[config.mk]
export PLATFORM = asap7
export DESIGN_NAME = mmio_uart_tx
export DESIGN_NICKNAME = d
export VERILOG_FILES = /design/src/rtl/uart_tx_pkg.sv /design/src/rtl/tx_fifo.sv /design/src/rtl/mmio_uart_tx.sv
export SDC_FILE = /design/constraint.sdc
export NUM_CORES = 1
export LEC_CHECK = 0
export BUFFER_PORTS_ARGS = -buffer_cell BUFx2_ASAP7_75t_R
export CORE_MARGIN = 1.5
export CORE_UTILIZATION = 36
export CORNER = TC
export DETAILED_ROUTE_END_ITERATION = 8
export PLACE_DENSITY = 0.65
export SETUP_SLACK_MARGIN = 10.0
export SYNTH_ARGS = -nofsm -noshare
export SYNTH_HDL_FRONTEND = slang
export SYNTH_SLANG_ARGS = --single-unit
[constraint.sdc]
# times in ps, capacitances in fF
create_clock -name clk -period 995 [get_ports clk]
set_input_delay 0 -clock clk [delete_from_list [all_inputs] [get_ports clk]]
set_output_delay 0 -clock clk [all_outputs]
set_load 0.5 [all_outputs]
[src/rtl/uart_tx_pkg.sv]
// Shared definitions for the memory-mapped UART transmitter: register
// offsets, STATUS/CTRL bit positions and the transmit state encoding.
// Optional build macro UART_TX_PARITY_EN adds a PARITY state (8E1 frames).
package uart_tx_pkg;

  localparam logic [3:0] OFF_TXDATA = 4'h0;
  localparam logic [3:0] OFF_STATUS = 4'h4;
  localparam logic [3:0] OFF_CTRL   = 4'h8;

  localparam int ST_FULL      = 0;
  localparam int ST_EMPTY     = 1;
  localparam int ST_BUSY      = 2;
  localparam int ST_OVERFLOW  = 3;
  localparam int ST_COUNT_LSB = 4;

  localparam int CTRL_ENABLE  = 0;
  localparam int CTRL_CLR_OVF = 1;

`ifdef UART_TX_PARITY_EN
  typedef enum logic [2:0] {
    IDLE   = 3'd0,
    START  = 3'd1,
    DATA   = 3'd2,
    STOP   = 3'd3,
    PARITY = 3'd4
  } tx_state_t;
`else
  typedef enum logic [2:0] {
    IDLE  = 3'd0,
    START = 3'd1,
    DATA  = 3'd2,
    STOP  = 3'd3
  } tx_state_t;
`endif

  function automatic logic even_parity(input logic [7:0] d);
    return ^d;
  endfunction

endpackage

[src/rtl/tx_fifo.sv]
// Small synchronous FIFO holding bytes waiting to be serialised.
// A push while full is accepted only when a pop happens in the same cycle.
module tx_fifo #(
  parameter int DEPTH = 4,
  parameter int WIDTH = 8,
  localparam int AW = $clog2(DEPTH),
  localparam int CW = AW + 1
) (
  input  logic             clk,
  input  logic             reset,
  input  logic             push,
  input  logic             pop,
  input  logic [WIDTH-1:0] din,
  output logic [WIDTH-1:0] dout,
  output logic             full,
  output logic             empty,
  output logic [CW-1:0]    count
);

  logic [WIDTH-1:0] mem [DEPTH];
  logic [AW-1:0]    rd_ptr;
  logic [AW-1:0]    wr_ptr;
  logic             do_push;
  logic             do_pop;

  assign do_pop  = pop && !empty;
  assign do_push = push && (!full || do_pop);
  assign full    = (count == CW'(DEPTH));
  assign empty   = (count == '0);
  assign dout    = mem[rd_ptr];

  // Pointers wrap naturally because DEPTH is a power of two.
  always_ff @(posedge clk) begin
    if (!reset) begin
      rd_ptr <= '0;
      wr_ptr <= '0;
      count  <= '0;
    end else begin
      if (do_push) wr_ptr <= wr_ptr + 1'b1;
      if (do_pop)  rd_ptr <= rd_ptr + 1'b1;
      case ({do_push, do_pop})
        2'b10:   count <= count + 1'b1;
        2'b01:   count <= count - 1'b1;
        default: count <= count;
      endcase
    end
  end

  // Storage array has no reset; occupancy is tracked by count alone.
  always_ff @(posedge clk) begin
    if (do_push) mem[wr_ptr] <= din;
  end

endmodule

[src/rtl/mmio_uart_tx.sv]
// Memory-mapped UART transmitter: TXDATA/STATUS/CTRL register window,
// byte FIFO and a serialiser driving an idle-high 8N1 line, LSB first.
// Define UART_TX_PARITY_EN to insert an even parity bit (8E1).
module mmio_uart_tx #(
  parameter logic [31:0] BASE_ADDR    = 32'h1001_0040,
  parameter int          CLKS_PER_BIT = 16,
  parameter int          FIFO_DEPTH   = 4
) (
  input  logic        clk,
  input  logic        reset,
  input  logic        MemWrite,
  input  logic        MemRead,
  input  logic [31:0] Address,
  input  logic [31:0] WriteData,
  output logic [31:0] ReadData,
  output logic        tx
);

  import uart_tx_pkg::*;

  localparam int BW = (CLKS_PER_BIT > 1) ? $clog2(CLKS_PER_BIT) : 1;
  localparam int CW = $clog2(FIFO_DEPTH) + 1;
  localparam logic [BW-1:0] BAUD_LAST = BW'(CLKS_PER_BIT - 1);

  logic          sel;
  logic [3:0]    offset;
  logic          wr_txdata;
  logic          wr_ctrl;
  logic          enable;
  logic          overflow;
  logic          busy;
  logic          pop;
  logic          start_ok;
  logic          bit_done;
  logic          fifo_full;
  logic          fifo_empty;
  logic [CW-1:0] fifo_count;
  logic [7:0]    fifo_dout;
  logic [3:0]    count_nib;
  logic [31:0]   status_word;
  logic          unused_wdata;

  tx_state_t     state, state_next;
  logic [BW-1:0] baud, baud_next;
  logic [2:0]    bit_idx, bit_next;
  logic [7:0]    data, data_next;

  assign sel          = (Address[31:4] == BASE_ADDR[31:4]);
  assign offset       = Address[3:0];
  assign wr_txdata    = MemWrite && sel && (offset == OFF_TXDATA);
  assign wr_ctrl      = MemWrite && sel && (offset == OFF_CTRL);
  assign start_ok     = enable && !fifo_empty;
  assign bit_done     = (baud == BAUD_LAST);
  assign count_nib    = 4'(fifo_count);
  assign unused_wdata = ^WriteData[31:8];

  tx_fifo #(
    .DEPTH (FIFO_DEPTH),
    .WIDTH (8)
  ) u_fifo (
    .clk   (clk),
    .reset (reset),
    .push  (wr_txdata),
    .pop   (pop),
    .din   (WriteData[7:0]),
    .dout  (fifo_dout),
    .full  (fifo_full),
    .empty (fifo_empty),
    .count (fifo_count)
  );

  // Control register and sticky overflow flag; a dropped push sets overflow.
  always_ff @(posedge clk) begin
    if (!reset) begin
      enable   <= 1'b1;
      overflow <= 1'b0;
    end else begin
      if (wr_ctrl) begin
        enable <= WriteData[CTRL_ENABLE];
        if (WriteData[CTRL_CLR_OVF]) overflow <= 1'b0;
      end
      if (wr_txdata && fifo_full && !pop) overflow <= 1'b1;
    end
  end

  // State register plus baud/bit counters and the latched frame byte.
  always_ff @(posedge clk) begin
    if (!reset) begin
      state   <= IDLE;
      baud    <= '0;
      bit_idx <= '0;
      data    <= '0;
    end else begin
      state   <= state_next;
      baud    <= baud_next;
      bit_idx <= bit_next;
      data    <= data_next;
    end
  end

  // Next-state logic: each frame element lasts exactly CLKS_PER_BIT cycles.
  always_comb begin
    state_next = state;
    baud_next  = bit_done ? '0 : baud + 1'b1;
    bit_next   = bit_idx;
    data_next  = data;
    case (state)
      IDLE: begin
        baud_next = '0;
        if (start_ok) begin
          state_next = START;
          data_next  = fifo_dout;
        end
      end
      START: begin
        if (bit_done) begin
          state_next = DATA;
          bit_next   = '0;
        end
      end
      DATA: begin
        if (bit_done) begin
          if (bit_idx == 3'd7) begin
`ifdef UART_TX_PARITY_EN
            state_next = PARITY;
`else
            state_next = STOP;
`endif
          end else begin
            bit_next = bit_idx + 1'b1;
          end
        end
      end
`ifdef UART_TX_PARITY_EN
      PARITY: begin
        if (bit_done) state_next = STOP;
      end
`endif
      STOP: begin
        if (bit_done) begin
          if (start_ok) begin
            state_next = START;
            data_next  = fifo_dout;
          end else begin
            state_next = IDLE;
          end
        end
      end
      default: begin
        state_next = IDLE;
        baud_next  = '0;
      end
    endcase
  end

  // Outputs: serial line level, busy flag and the FIFO pop at frame launch.
  always_comb begin
    tx   = 1'b1;
    busy = (state != IDLE);
    pop  = start_ok && ((state == IDLE) || ((state == STOP) && bit_done));
    case (state)
      START:   tx = 1'b0;
      DATA:    tx = data[bit_idx];
`ifdef UART_TX_PARITY_EN
      PARITY:  tx = even_parity(data);
`endif
      default: tx = 1'b1;
    endcase
  end

  // Combinational register readback; unselected or idle bus reads zero.
  always_comb begin
    status_word                          = '0;
    status_word[ST_FULL]                 = fifo_full;
    status_word[ST_EMPTY]                = fifo_empty;
    status_word[ST_BUSY]                 = busy;
    status_word[ST_OVERFLOW]             = overflow;
    status_word[ST_COUNT_LSB +: 4]       = count_nib;
    ReadData = '0;
    if (MemRead && sel) begin
      case (offset)
        OFF_STATUS: ReadData = status_word;
        OFF_CTRL:   ReadData = {31'b0, enable};
        default:    ReadData = '0;
      endcase
    end
  end

endmodule

Word level (Yosys, flattened, before mapping)
Memory sizes are Yosys's and may differ from the RTL's. A register that Yosys moved wholly into a read port is not among the register bits. Index checks and enable logic that the tools add are counted.

Register bits: 27. Bits in writable memories: 32. Input port bits: 68. Word-level logic and storage cells: 94. Memories kept: 1.

Memory list: u_fifo.mem (depth 4, width 8, read ports 1, clocked after memory_dff 1, write ports 1, line tx_fifo.sv:20) `logic [WIDTH-1:0] mem [DEPTH];`.

Add/sub/neg operators: 6. Magnitude comparators: 1. Equal/unequal tests: 17. Muxes and demuxes: 27. Bitwise logic cells: 2. Reduce and logical (&&, ||, !) cells: 31.

Operators by type and width (count): 28-bit by 25-bit equality test with 1-bit output, second input constant (1); 3-bit two-way mux (8); 8-bit two-way mux (2); 8-bit one-hot mux with 2 select lines (1); 7-bit one-hot mux with 2 select lines (1); 2-bit != test, second input constant (6); 3-bit one-hot mux with 2 select lines (2); 3-bit one-hot mux with 4 select lines (1); 1-bit logical AND (11); 2-bit nonzero test (5); 4-bit equality test, second input constant (2); 1-bit two-way mux (7); 7-bit two-way mux (1); 3-bit by 1-bit adder with 3-bit output, second input constant (2); 3-bit by 2-bit equality test with 1-bit output, second input constant (2); 3-bit equality test, second input constant (2); 3-bit zero test (2); 3-bit OR reduction (2); 5-bit AND reduction (1); 2-bit by 1-bit adder with 2-bit output, second input constant (2); 4-bit by 1-bit adder with 4-bit output, second input constant (1); 4-bit by 3-bit equality test with 1-bit output, second input constant (1); 4-bit zero test (1); 3-bit by 4-bit less-than comparator with 1-bit output, second input constant (1); other kinds (13) (19).

Depth between registers and ports, before layout
Gate-level depths: netlist of the first run.

Word-level depth: 9. Mapped depth: 9. Depth with buffers taken out: 6.

By module
A second synthesis of the first run with hierarchy kept.

Cell total of the unflattened synthesis: 417. Area total of the unflattened synthesis: 49.426 um2.

Modules (own cells, without submodules): tx_fifo (times used 1, cells an instance 250, area each 30.720 um2, seq. area each 11.956 um2); mmio_uart_tx (times used 1, cells an instance 167, area each 18.706 um2, seq. area each 5.540 um2).

Worst setup path after synthesis of the first run
No wires, ideal clock.

Path type: register to register. Start: register state[0]. End: memory u_fifo.mem[3][6]. Library setup time: 17.5 ps. Arrival: 306.2 ps. Required time: 977.5 ps. Setup slack: 671.3 ps. Cell stages (with the launch flop): 9. Path through: DFFHQNx1 > OR5x1 > OA21x2 > OA21x2 > OR4x1 > BUFx6f > BUFx12f > NAND2x2 > OA21x2.

Cells in the longest elaborated chain, start to end: 9.

RTL lines: start, declared (line mmio_uart_tx.sv:43) `tx_state_t state, state_next;`; start signal, assigned (line mmio_uart_tx.sv:94) `state <= state_next;`; 3-bit by 2-bit equality test with 1-bit output (line mmio_uart_tx.sv:160) `pop = start_ok && ((state == IDLE) || ((state == STOP) && bit_done));`; 1-bit logical AND (line mmio_uart_tx.sv:160); 1-bit logical OR * (line mmio_uart_tx.sv:160); 1-bit logical AND * (line mmio_uart_tx.sv:160); 1-bit logical AND * (line tx_fifo.sv:26) `assign do_pop = pop && !empty;`; 1-bit logical OR * (line tx_fifo.sv:27) `assign do_push = push && (!full || do_pop);`; 1-bit logical AND * (line tx_fifo.sv:27); 1-bit two-way mux * (line tx_fifo.sv:51) `if (do_push) mem[wr_ptr] <= din;`; 1-bit two-way mux (implied by the code) * (line tx_fifo.sv:51); end, declared (line tx_fifo.sv:20).

Mark *: on every way between the ends. The rest lies on a longest branch, timed or not.

Worst setup path in the final report of the first run
Start: register state[0]. End: memory u_fifo.mem[3][5].

Same word-level chain as after synthesis.

==> impl_metrics.py, run 1 <==
metrics = {
    "timing": {
        "setup_viol": 0,
        "fmax_mhz": 2520,
        "final.period_utilization_pct": 39.9,
        "finalCriticalPeriod_ps": 397,
        "tightest_slew_ps": 264,
        "slew_violations": 0,
        "skew_ps": 3.41,
        "worst_hold_slack_ps": 1.78,
        "relSlewSlack_pct": 17.4,
        "rsz0062_at_grt": "no",
        "tns_ps": 0,
        "hold_viol": 0,
    },
    "placed_design": {
        "place_congestion": 0.499,
        "hpwl_microns": 609,
        "io_buffers": 51,
    },
    "synthesis": {
        "synth_comb_area_leader": "simple AND/OR/NAND/NOR gates",
        "syn_inst": 377,
        "ys_seq_elements": 60,
        "ys_warn_count": 1,
        "synth_top_cell_by_area": "DFFHQNx1",
        "synthSimpleGateAreaFrac_pct": 27.7,
        "synth_fa_ha_area_share_pct": 0,
        "synthXorXnorAreaFrac_pct": 1.03,
        "async_reset_ff_share_pct": 0,
        "syn_area_per_cell_sq_um": 0.123,
        "synth_common_cells": "60 x DFFHQNx1, 60 x NAND2x1, 45 x INVx1, 41 x OA21x2, 33 x BUFx2",
        "synth.top_cell.area_share_pct": 37.6,
        "synth_area_sq_um": 46.5,
        "synth.yosys.seq_area_share_pct": 37.6,
        "synth_compound_area_share_pct": 20.3,
        "synth_area_leaders": "DFFHQNx1 38%, NAND2x1 11%, OA21x2 9.0%",
        "yosysUniqueCellTypes": 26,
        "synth_flop_cell": "DFFHQNx1",
    },
    "worst_setup_path": {
        "crit_arrival_ps": 447,
        "path_depth": 7,
        "rr_worst_depth": 7,
        "crit_path_end": "u_fifo.mem[3][5]$_DFFE_PP_",
        "critPathMaxFanout": 17,
        "end_kind": "flip-flop",
        "crit_required_ps": 1046,
        "crit_start": "state[0]$_SDFFE_PN0P_",
        "r2r_setup_slack_ps": 598,
        "crit_chain": "OR5x1 > OA21x2 > OA21x2 > OR4x1 > NAND2x1 > OA21x2 > BUFx2",
        "worstSetupStartpointType": "flip-flop",
        "crit_type": "flip-flop to flip-flop",
        "cp_top_family": "simple AND/OR/NAND/NOR gates",
        "slowest_delay_ps": 95,
        "timing.rr.end": "u_fifo.mem[3][5]$_DFFE_PP_",
        "r2r_start": "state[0]$_SDFFE_PN0P_",
        "worst_path_max_delay_cell": "OR4x1",
        "cp_common_cell": "OA21x2",
        "critical_path_buf_inv_count": 1,
    },
    "global_routing": {
        "grt.overflow.total": 0,
        "grt_max_degree": 33,
        "track_usage_pct": 5.11,
        "first_global_vias": 3087,
        "grt_first_pass_wirelength_microns": 1400,
    },
    "clocking": {
        "cts_buffers": 9,
        "post_cts_resized": 0,
        "insertion_delay_ps": 61,
        "clkSinkCount": 60,
        "clk_pin_slew_ps": 21,
        "root_buffer": "BUFx4",
        "cts_tree": "done",
        "postCtsSetupBuffers": 0,
        "cts_htree_levels": 3,
        "cts_buffer_depth": 2,
    },
    "outcome": {
        "outcome": "completed",
    },
    "drt": {
        "routed-wl-m3_microns": 359,
        "drtIter0Drc": 53,
        "detail-route-antenna-nets": 0,
        "routedWlPerCell_microns": 1.56,
        "wirelength_m2_microns": 339,
        "drc": 0,
        "wirelength_microns": 840,
        "routed-via-count": 3242,
        "firstDrtPassIters": 4,
        "wl_m4_microns": 63,
        "vias_per_cell": 6.04,
    },
    "die": {
        "core-area_sq_um": 126,
        "ios": 101,
        "die_area_sq_um": 206,
        "start_util_pct": 37.0,
        "rows": 41,
        "die_x_microns": 14.4,
        "dieHeight_microns": 14.4,
    },
    "worst_hold_path": {
        "min_path_type": "input port to flip-flop",
    },
    "power_and_ir_drop": {
        "p_leak_nw": 52.9,
        "ir_drop_uv": 741,
        "power.density_nw_per_um2": 2660,
    },
    "cells_and_area": {
        "nNetsFinal": 518,
        "antenna_cells": 0,
        "area_growth_pct": 15.5,
        "drive_gt1_share_pct": 41.5,
    },
    "job": {
        "cap_violations": 0,
    },
}
## report_power, final
| part | leakage, nW | switching, W | internal (W) |
|---|---|---|---|
| Combinational | 37.2 | 0.00000295 | 0.00000369 |
| Sequential | 12.9 | 0.0000000000799 | 0.0000709 |
| Clock | 2.82 | 0.0000260 | 0.0000395 |
| Total | 52.9 | 0.0000290 | 0.000114 |
## cells by family (layout without fill, tap and decap cells)
family	after synthesis	after routing
and+or+nand+nor	139	139
buffers and inverters	87	141
other	1	25
xor gates and xnor gates	3	3
AOI/OAI and AO/OA	87	87
DFF	60	60
## per-stage QoR
step | worst slack, ps | std cells | util, % | power, W | area (sq um)
after floorplan | 671 | 401 | - | 0.0000768 | 47.6
after detailed placement | 618 | 492 | 39.4 | 0.0000789 | 49.5
after global routing | 588 | 537 | 42.8 | 0.000147 | 53.7
after CTS | 603 | 537 | 42.8 | 0.000144 | 53.7
after global placement | 618 | 492 | 39.4 | 0.0000788 | 49.5
final | 598 | 537 | 42.8 | 0.000143 | 53.7
## worst min path at each step
stage / startpoint / end / depth (start not counted)
floorplan: reset / enable$_SDFFE_PN1P_ / 2
global placement: WriteData[3] / u_fifo.mem[0][3]$_DFFE_PP_ / 2
detailed placement: WriteData[5] / u_fifo.mem[1][5]$_DFFE_PP_ / 2
CTS: WriteData[1] / u_fifo.mem[1][1]$_DFFE_PP_ / 4
global route: WriteData[1] / u_fifo.mem[3][1]$_DFFE_PP_ / 4
finish: WriteData[1] / u_fifo.mem[1][1]$_DFFE_PP_ / 4
## cells in the final DEF (no fill, tap or decap), drive strengths merged, types with 3 or more instances in the layout
master  count
BUF        95
NAND2      61
DFFHQN     60
INV        46
OA21       41
OA211      30
TIELO      25
OR4        16
OR3        16
AND3       13
AND2       13
AOI21       8
OR5         6
NOR2        4
OAI21       4
OR2         4
AO21        4
AND4        3
## area by class of cell
cell class,instances,area [sq um]
tap,82,2.39
fill,624,71.8
multi-input combinational,229,22.8
timing repair buffer,80,5.83
clock inverter,1,0.0729
inverter,45,1.97
tie,25,1.09
sequential,60,17.5
clock buffer,15,2.07
## flip-flops by register name, summed over array words and instances, names as in the netlist, named ones only
name,count
baud,4
bit_idx,3
enable,1
overflow,1
u_fifo.wr_ptr,2
u_fifo.rd_ptr,2
u_fifo.count,3
data,8
state,2
u_fifo.mem,32
## layer usage
layer	global-route usage, %	share of wire, %	vias up
M7	0	0	-
M6	0	0	0
M5	2.93	9.2	0
M4	2.12	7.5	66
M3	9.19	43	148
M2	11.0	40	1656
M1	-	-	1372
## timing repair
| item | 4_1_cts | 5_1_grt |
|---|---|---|
| endpoints found under the hold margin | 49 | 0 |
| endpoints found under the setup margin | 0 | 0 |
| hold buffers | 29 | 0 |
## worst reg2reg max path: stages (launching register included)
cell      delay (ps)
DFFHQNx1          70
OR5x1             72
OA21x2            35
OA21x2            31
OR4x1             96
NAND2x1           38
OA21x2            26
BUFx2             18
(Power assumes the default switching activity.)
==> run 2, diff against run 1 <==
- clock period: 995 -> 386 ps (I/O delays scaled with it)
==> run 2 against run 1 <==
Maximum frequency increased by 12%. Non-clock buffer count increased by 7. Core utilization increased by 0.31 points. Register-to-register slack got worse by 570 ps. Sequential power increased to 2.6 times the previous value. Clock power increased by 130%. First-iteration DRC count decreased by 17%. Sequential cell count unchanged. Final cell count increased by 1.3%. Clock-buffer cell count decreased by 1. Die area unchanged. Routed wire length increased by 2.1%. Critical endpoint is now u_fifo.mem[1][3]$_DFFE_PP_. Largest cell class unchanged. Largest power group unchanged. Highest routed layer unchanged.
==> impl_metrics.py, run 2 (synthesis results as in run 1) <==
metrics = {
    "cells_and_area": {
        "mostFrequentLayoutCells": "81 x BUFx2, 60 x NAND2x1, 60 x DFFHQNx1, 45 x INVx1, 41 x OA21x2",
        "largest_register_ffs": 32,
        "final_common_cell": "BUFx2",
        "final_util_pct": 43.1,
        "nNetsFinal": 525,
        "drive_gt1_share_pct": 42.4,
        "area_growth_pct": 16.4,
        "fin_cells": 544,
        "largest_register": "u_fifo.mem",
        "reg.largest.list": "u_fifo.mem (32), data (8), baud (4)",
        "antenna_cells": 0,
    },
    "clocking": {
        "insertion_delay_ps": 62,
        "clkSinkCount": 60,
        "cts_tree": "done",
        "cts_buffer_depth": 2,
        "root_buffer": "BUFx4",
        "cts_htree_levels": 3,
        "clk_pin_slew_ps": 21,
        "postCtsSetupBuffers": 0,
        "cts_buffers": 9,
    },
    "timing": {
        "tightest_slew_ps": 111,
        "rsz0062_at_grt": "no",
        "worst_hold_slack_ps": 4.21,
        "finalCriticalPeriod_ps": 355,
        "hold_viol": 0,
        "tns_ps": 0,
        "skew_ps": 4.39,
        "fmax_mhz": 2810,
        "relSlewSlack_pct": 65.3,
        "setup_viol": 0,
        "final.period_utilization_pct": 92.1,
        "slew_violations": 0,
    },
    "drt": {
        "wirelength_microns": 858,
        "vias_per_cell": 6.04,
        "firstDrtPassIters": 3,
        "routed-via-count": 3285,
        "drtIter0Drc": 44,
        "routedWlPerCell_microns": 1.58,
        "detail-route-antenna-nets": 0,
        "drc": 0,
    },
    "worst_setup_path": {
        "cp_common_cell": "OA21x2",
        "crit_required_ps": 436,
        "critPathMaxFanout": 16,
        "worstSetupStartpointType": "flip-flop",
        "worst_path_max_delay_cell": "OR5x1",
        "end_kind": "flip-flop",
        "crit_arrival_ps": 406,
        "crit_chain": "OR5x1 > OA21x2 > OA21x2 > OR4x1 > BUFx3 > NAND2x1 > OA21x2 > BUFx2",
        "crit_type": "flip-flop to flip-flop",
        "slowest_delay_ps": 71,
    },
    "power_and_ir_drop": {
        "power.density_nw_per_um2": 6520,
        "p_clk_share_pct": 43.3,
        "totalPowerFinal_w": 0.000353,
        "power_frac_comb_pct": 4.9,
        "p_leak_nw": 53.9,
        "p_sw_share_pct": 21.1,
        "power_frac_seq_pct": 51.8,
        "p_sw_w": 0.0000745,
        "ir_drop_uv": 2030,
        "p_int_w": 0.000278,
    },
    "global_routing": {
        "grt_first_pass_wirelength_microns": 1420,
        "grt.overflow.total": 0,
        "use_m3_pct": 9.55,
        "m2_usage_pct": 10.9,
        "track_usage_pct": 5.15,
        "first_global_vias": 3185,
        "grtUsagem4_pct": 2.16,
        "grt_max_degree": 33,
        "top_usage_layer": "M2",
    },
    "outcome": {
        "outcome": "completed",
    },
    "placed_design": {
        "place_congestion": 0.502,
        "io_buffers": 51,
        "dpl.cell_count": 499,
        "hpwl_microns": 626,
    },
    "die": {
        "rows": 41,
        "core-area_sq_um": 126,
        "die_x_microns": 14.4,
        "dieHeight_microns": 14.4,
        "ios": 101,
        "die_area_sq_um": 206,
        "start_util_pct": 37.0,
    },
    "worst_hold_path": {
        "min_path_type": "input port to flip-flop",
    },
    "job": {
        "cap_violations": 0,
    },
}
[run 2: cell types whose count changed in the layout (fill, tap and decap cells not counted), sizes merged]
cell | before | now
BUF | 95 | 101
INV | 46 | 47
[run 2: final timing paths]
path,from,cells past startpoint,slack (ps),to
max,state[0]$_SDFFE_PN0P_,8,31,u_fifo.mem[1][3]$_DFFE_PP_
max reg2reg,state[0]$_SDFFE_PN0P_,8,31,u_fifo.mem[1][3]$_DFFE_PP_
min,WriteData[0],4,4,enable$_SDFFE_PN1P_
min reg2reg,u_fifo.mem[3][7]$_DFFE_PP_,2,66,u_fifo.mem[3][7]$_DFFE_PP_
[run 2: final cells by class]
cell class / instances / area [sq um]
clock inverters: 2 / 0.146
repair buffers: 87 / 6.44
well taps: 82 / 2.39
multi-input cells: 229 / 22.8
clock buffers: 14 / 1.78
fillers: 623 / 71.4
flip-flops and latches: 60 / 17.5
inverters: 45 / 1.97
tie cells: 25 / 1.09
[run 2: power by group through the flow]
stage | Sequential [W] | Combinational, W | Clock, W
2_1_floorplan | 0.000190 | 0.00000771 | 0
3_3_place_gp | 0.000190 | 0.0000130 | 0
3_5_place_dp | 0.000190 | 0.0000131 | 0
4_1_cts | 0.000183 | 0.0000168 | 0.000156
5_1_grt | 0.000182 | 0.0000188 | 0.000161
6_report | 0.000183 | 0.0000174 | 0.000153
[run 2: through the flow]
stage | setup slack, ps | instance area, sq um
global placement | 45.6 | 50.1
finish | 30.5 | 54.1
floorplan | 62.3 | 47.6
CTS | 29.4 | 54.0
detailed placement | 43.1 | 50.1
global route | 18.3 | 54.1
[run 2: critical path: cells and delay by family (launching register included)]
kind	cells	cell delay (ps)
and+or+nand+nor	3	129
buffers and inverters	2	52
DFF	1	69
AOI/OAI and AO/OA	3	88
[run 2: what timing repair did]
action	in CTS	in global routing
endpoints found under the hold margin	47	6
setup endpoints to repair	0	0
gates resized for setup	0	0
hold buffers	27	2
[run 2: layer usage]
layer,vias to the layer above,wire (microns)
M1,1386,-
M2,1670,335
M3,159,383
M4,70,63
M5,0,76
M6,0,0
M7,-,0
==> run 3, diff against run 2 <==
- CTS_BUF_LIST: not set -> BUFx2_ASAP7_75t_R
- GPL_ROUTABILITY_DRIVEN: not set -> 0
==> run 3 against run 2 <==
Critical path depth is the same. Worst setup slack lost 5.4 ps. Sequential power is essentially flat. Routed wire length grew 1.2%. Via count grew 1.6%. Clock skew grew 2.7 ps. Non-clock buffer count grew 5. Clock power shrank 35%. Clock-buffer cell count shrank 4. Final cell count grew 0.92%. Sequential share of layout area grew 0.25 points. Critical path type unchanged. Largest power group unchanged. Highest routed layer unchanged.
==> impl_metrics.py, run 3 (synthesis results as in run 1) <==
metrics = {
    "outcome": {
        "outcome": "completed",
    },
    "timing": {
        "hold_viol": 0,
        "tns_ps": 0,
        "skew_ps": 7.08,
        "relSlewSlack_pct": 65.4,
        "final.period_utilization_pct": 93.5,
        "tightest_slew_ps": 111,
        "setup_viol": 0,
        "finalCriticalPeriod_ps": 361,
        "rsz0062_at_grt": "no",
        "slew_violations": 0,
        "fmax_mhz": 2770,
    },
    "drt": {
        "routedWlPerCell_microns": 1.58,
        "vias_per_cell": 6.08,
        "drtIter0Drc": 51,
        "firstDrtPassIters": 3,
        "drc": 0,
        "detail-route-antenna-nets": 0,
        "routed-via-count": 3338,
        "wirelength_microns": 868,
    },
    "worst_hold_path": {
        "min_path_type": "input port to flip-flop",
        "whs_path_depth": 3,
    },
    "clocking": {
        "root_buffer": "BUFx2",
        "cts_tree": "done",
        "cts_htree_levels": 3,
        "cts_buffer_depth": 2,
        "postCtsSetupBuffers": 0,
        "cts_buffers": 9,
        "clkSinkCount": 60,
        "clk_pin_slew_ps": 34,
        "insertion_delay_ps": 63,
    },
    "die": {
        "ios": 101,
        "start_util_pct": 37.0,
        "dieHeight_microns": 14.4,
        "core-area_sq_um": 126,
        "rows": 41,
        "die_x_microns": 14.4,
        "die_area_sq_um": 206,
    },
    "global_routing": {
        "grt_max_degree": 33,
        "first_global_vias": 3263,
        "grt_first_pass_wirelength_microns": 1450,
        "track_usage_pct": 5.29,
        "grt.overflow.total": 0,
    },
    "worst_setup_path": {
        "rr_worst_depth": 8,
        "crit_arrival_ps": 412,
        "crit_required_ps": 437,
        "critPathMaxFanout": 16,
        "crit_type": "flip-flop to flip-flop",
        "worstSetupStartpointType": "flip-flop",
        "end_kind": "flip-flop",
    },
    "cells_and_area": {
        "largest_register": "u_fifo.mem",
        "final_common_cell": "BUFx2",
        "fill_cells": 633,
        "mostFrequentLayoutCells": "95 x BUFx2, 60 x NAND2x1, 60 x DFFHQNx1, 45 x INVx1, 41 x OA21x2",
        "area_growth_pct": 15.5,
        "reg.largest.list": "u_fifo.mem (32), data (8), baud (4)",
        "largest_register_ffs": 32,
        "drive_gt1_share_pct": 43.0,
        "antenna_cells": 0,
        "final_util_pct": 42.8,
        "nNetsFinal": 530,
    },
    "power_and_ir_drop": {
        "power.density_nw_per_um2": 5560,
        "p_leak_nw": 53.1,
        "ir_drop_uv": 1430,
    },
    "job": {
        "cap_violations": 0,
    },
    "placed_design": {
        "hpwl_microns": 626,
        "io_buffers": 51,
    },
}
run 3: path summary, 6_finish.rpt:
path                         startpoint                    endpoint  slack [ps]
max               state[0]$_SDFFE_PN0P_  u_fifo.mem[2][6]$_DFFE_PP_          25
min                               reset     bit_idx[0]$_SDFFE_PN0P_           3
max reg2reg       state[0]$_SDFFE_PN0P_  u_fifo.mem[2][6]$_DFFE_PP_          25
min reg2reg  u_fifo.mem[3][7]$_DFFE_PP_  u_fifo.mem[3][7]$_DFFE_PP_          64
run 3: routing by layer:
layer  vias up  wire [microns]  global-route usage [%]
M6           0               0                       0
M7           -               0                       0
M4          74              59                    2.14
M2        1717             338                    11.0
M1        1396               -                       -
M5           0              76                    2.95
M3         151             392                    9.97
run 3: cell type report:
type	count	area, sq um	share of cell area, %
Sequential cell	60	17.5	32.6
Timing Repair Buffer	92	6.81	12.7
Inverter	45	1.97	3.66
Tap cell	82	2.39	4.45
Tie cell	25	1.09	2.04
Clock buffer	10	0.729	1.36
Multi-Input combinational cell	229	22.8	42.5
Clock inverter	6	0.408	0.760
run 3: metrics by stage:
stage	cell area [sq um]	hold WS (ps)	cells	power, W	setup slack [ps]
global route	53.7	1.25	549	0.000308	13.0
global placement	50.1	32.1	499	0.000203	45.6
detailed placement	50.1	32.4	499	0.000203	43.1
finish	53.7	3.48	549	0.000299	25.1
CTS	53.7	0.553	549	0.000301	25.5
floorplan	47.6	10.3	401	0.000198	62.3
run 3: repair_timing:
item	4_1_cts	5_1_grt
gates resized for setup	0	0
hold endpoints to repair	50	0
hold buffers	34	0
run 3: power by group:
group | switching [W] | internal [W]
sequential | 0.000000000205 | 0.000182
combinational | 0.00000779 | 0.00000991
clock | 0.0000679 | 0.0000310
run 3: critical path: stages (launching register included):
cell      delay (ps)
DFFHQNx1          74
OR5x1             71
OA21x2            34
OA21x2            31
OR4x1             39
BUFx3             34
NAND2x1           19
OA21x2            23
BUFx2             17
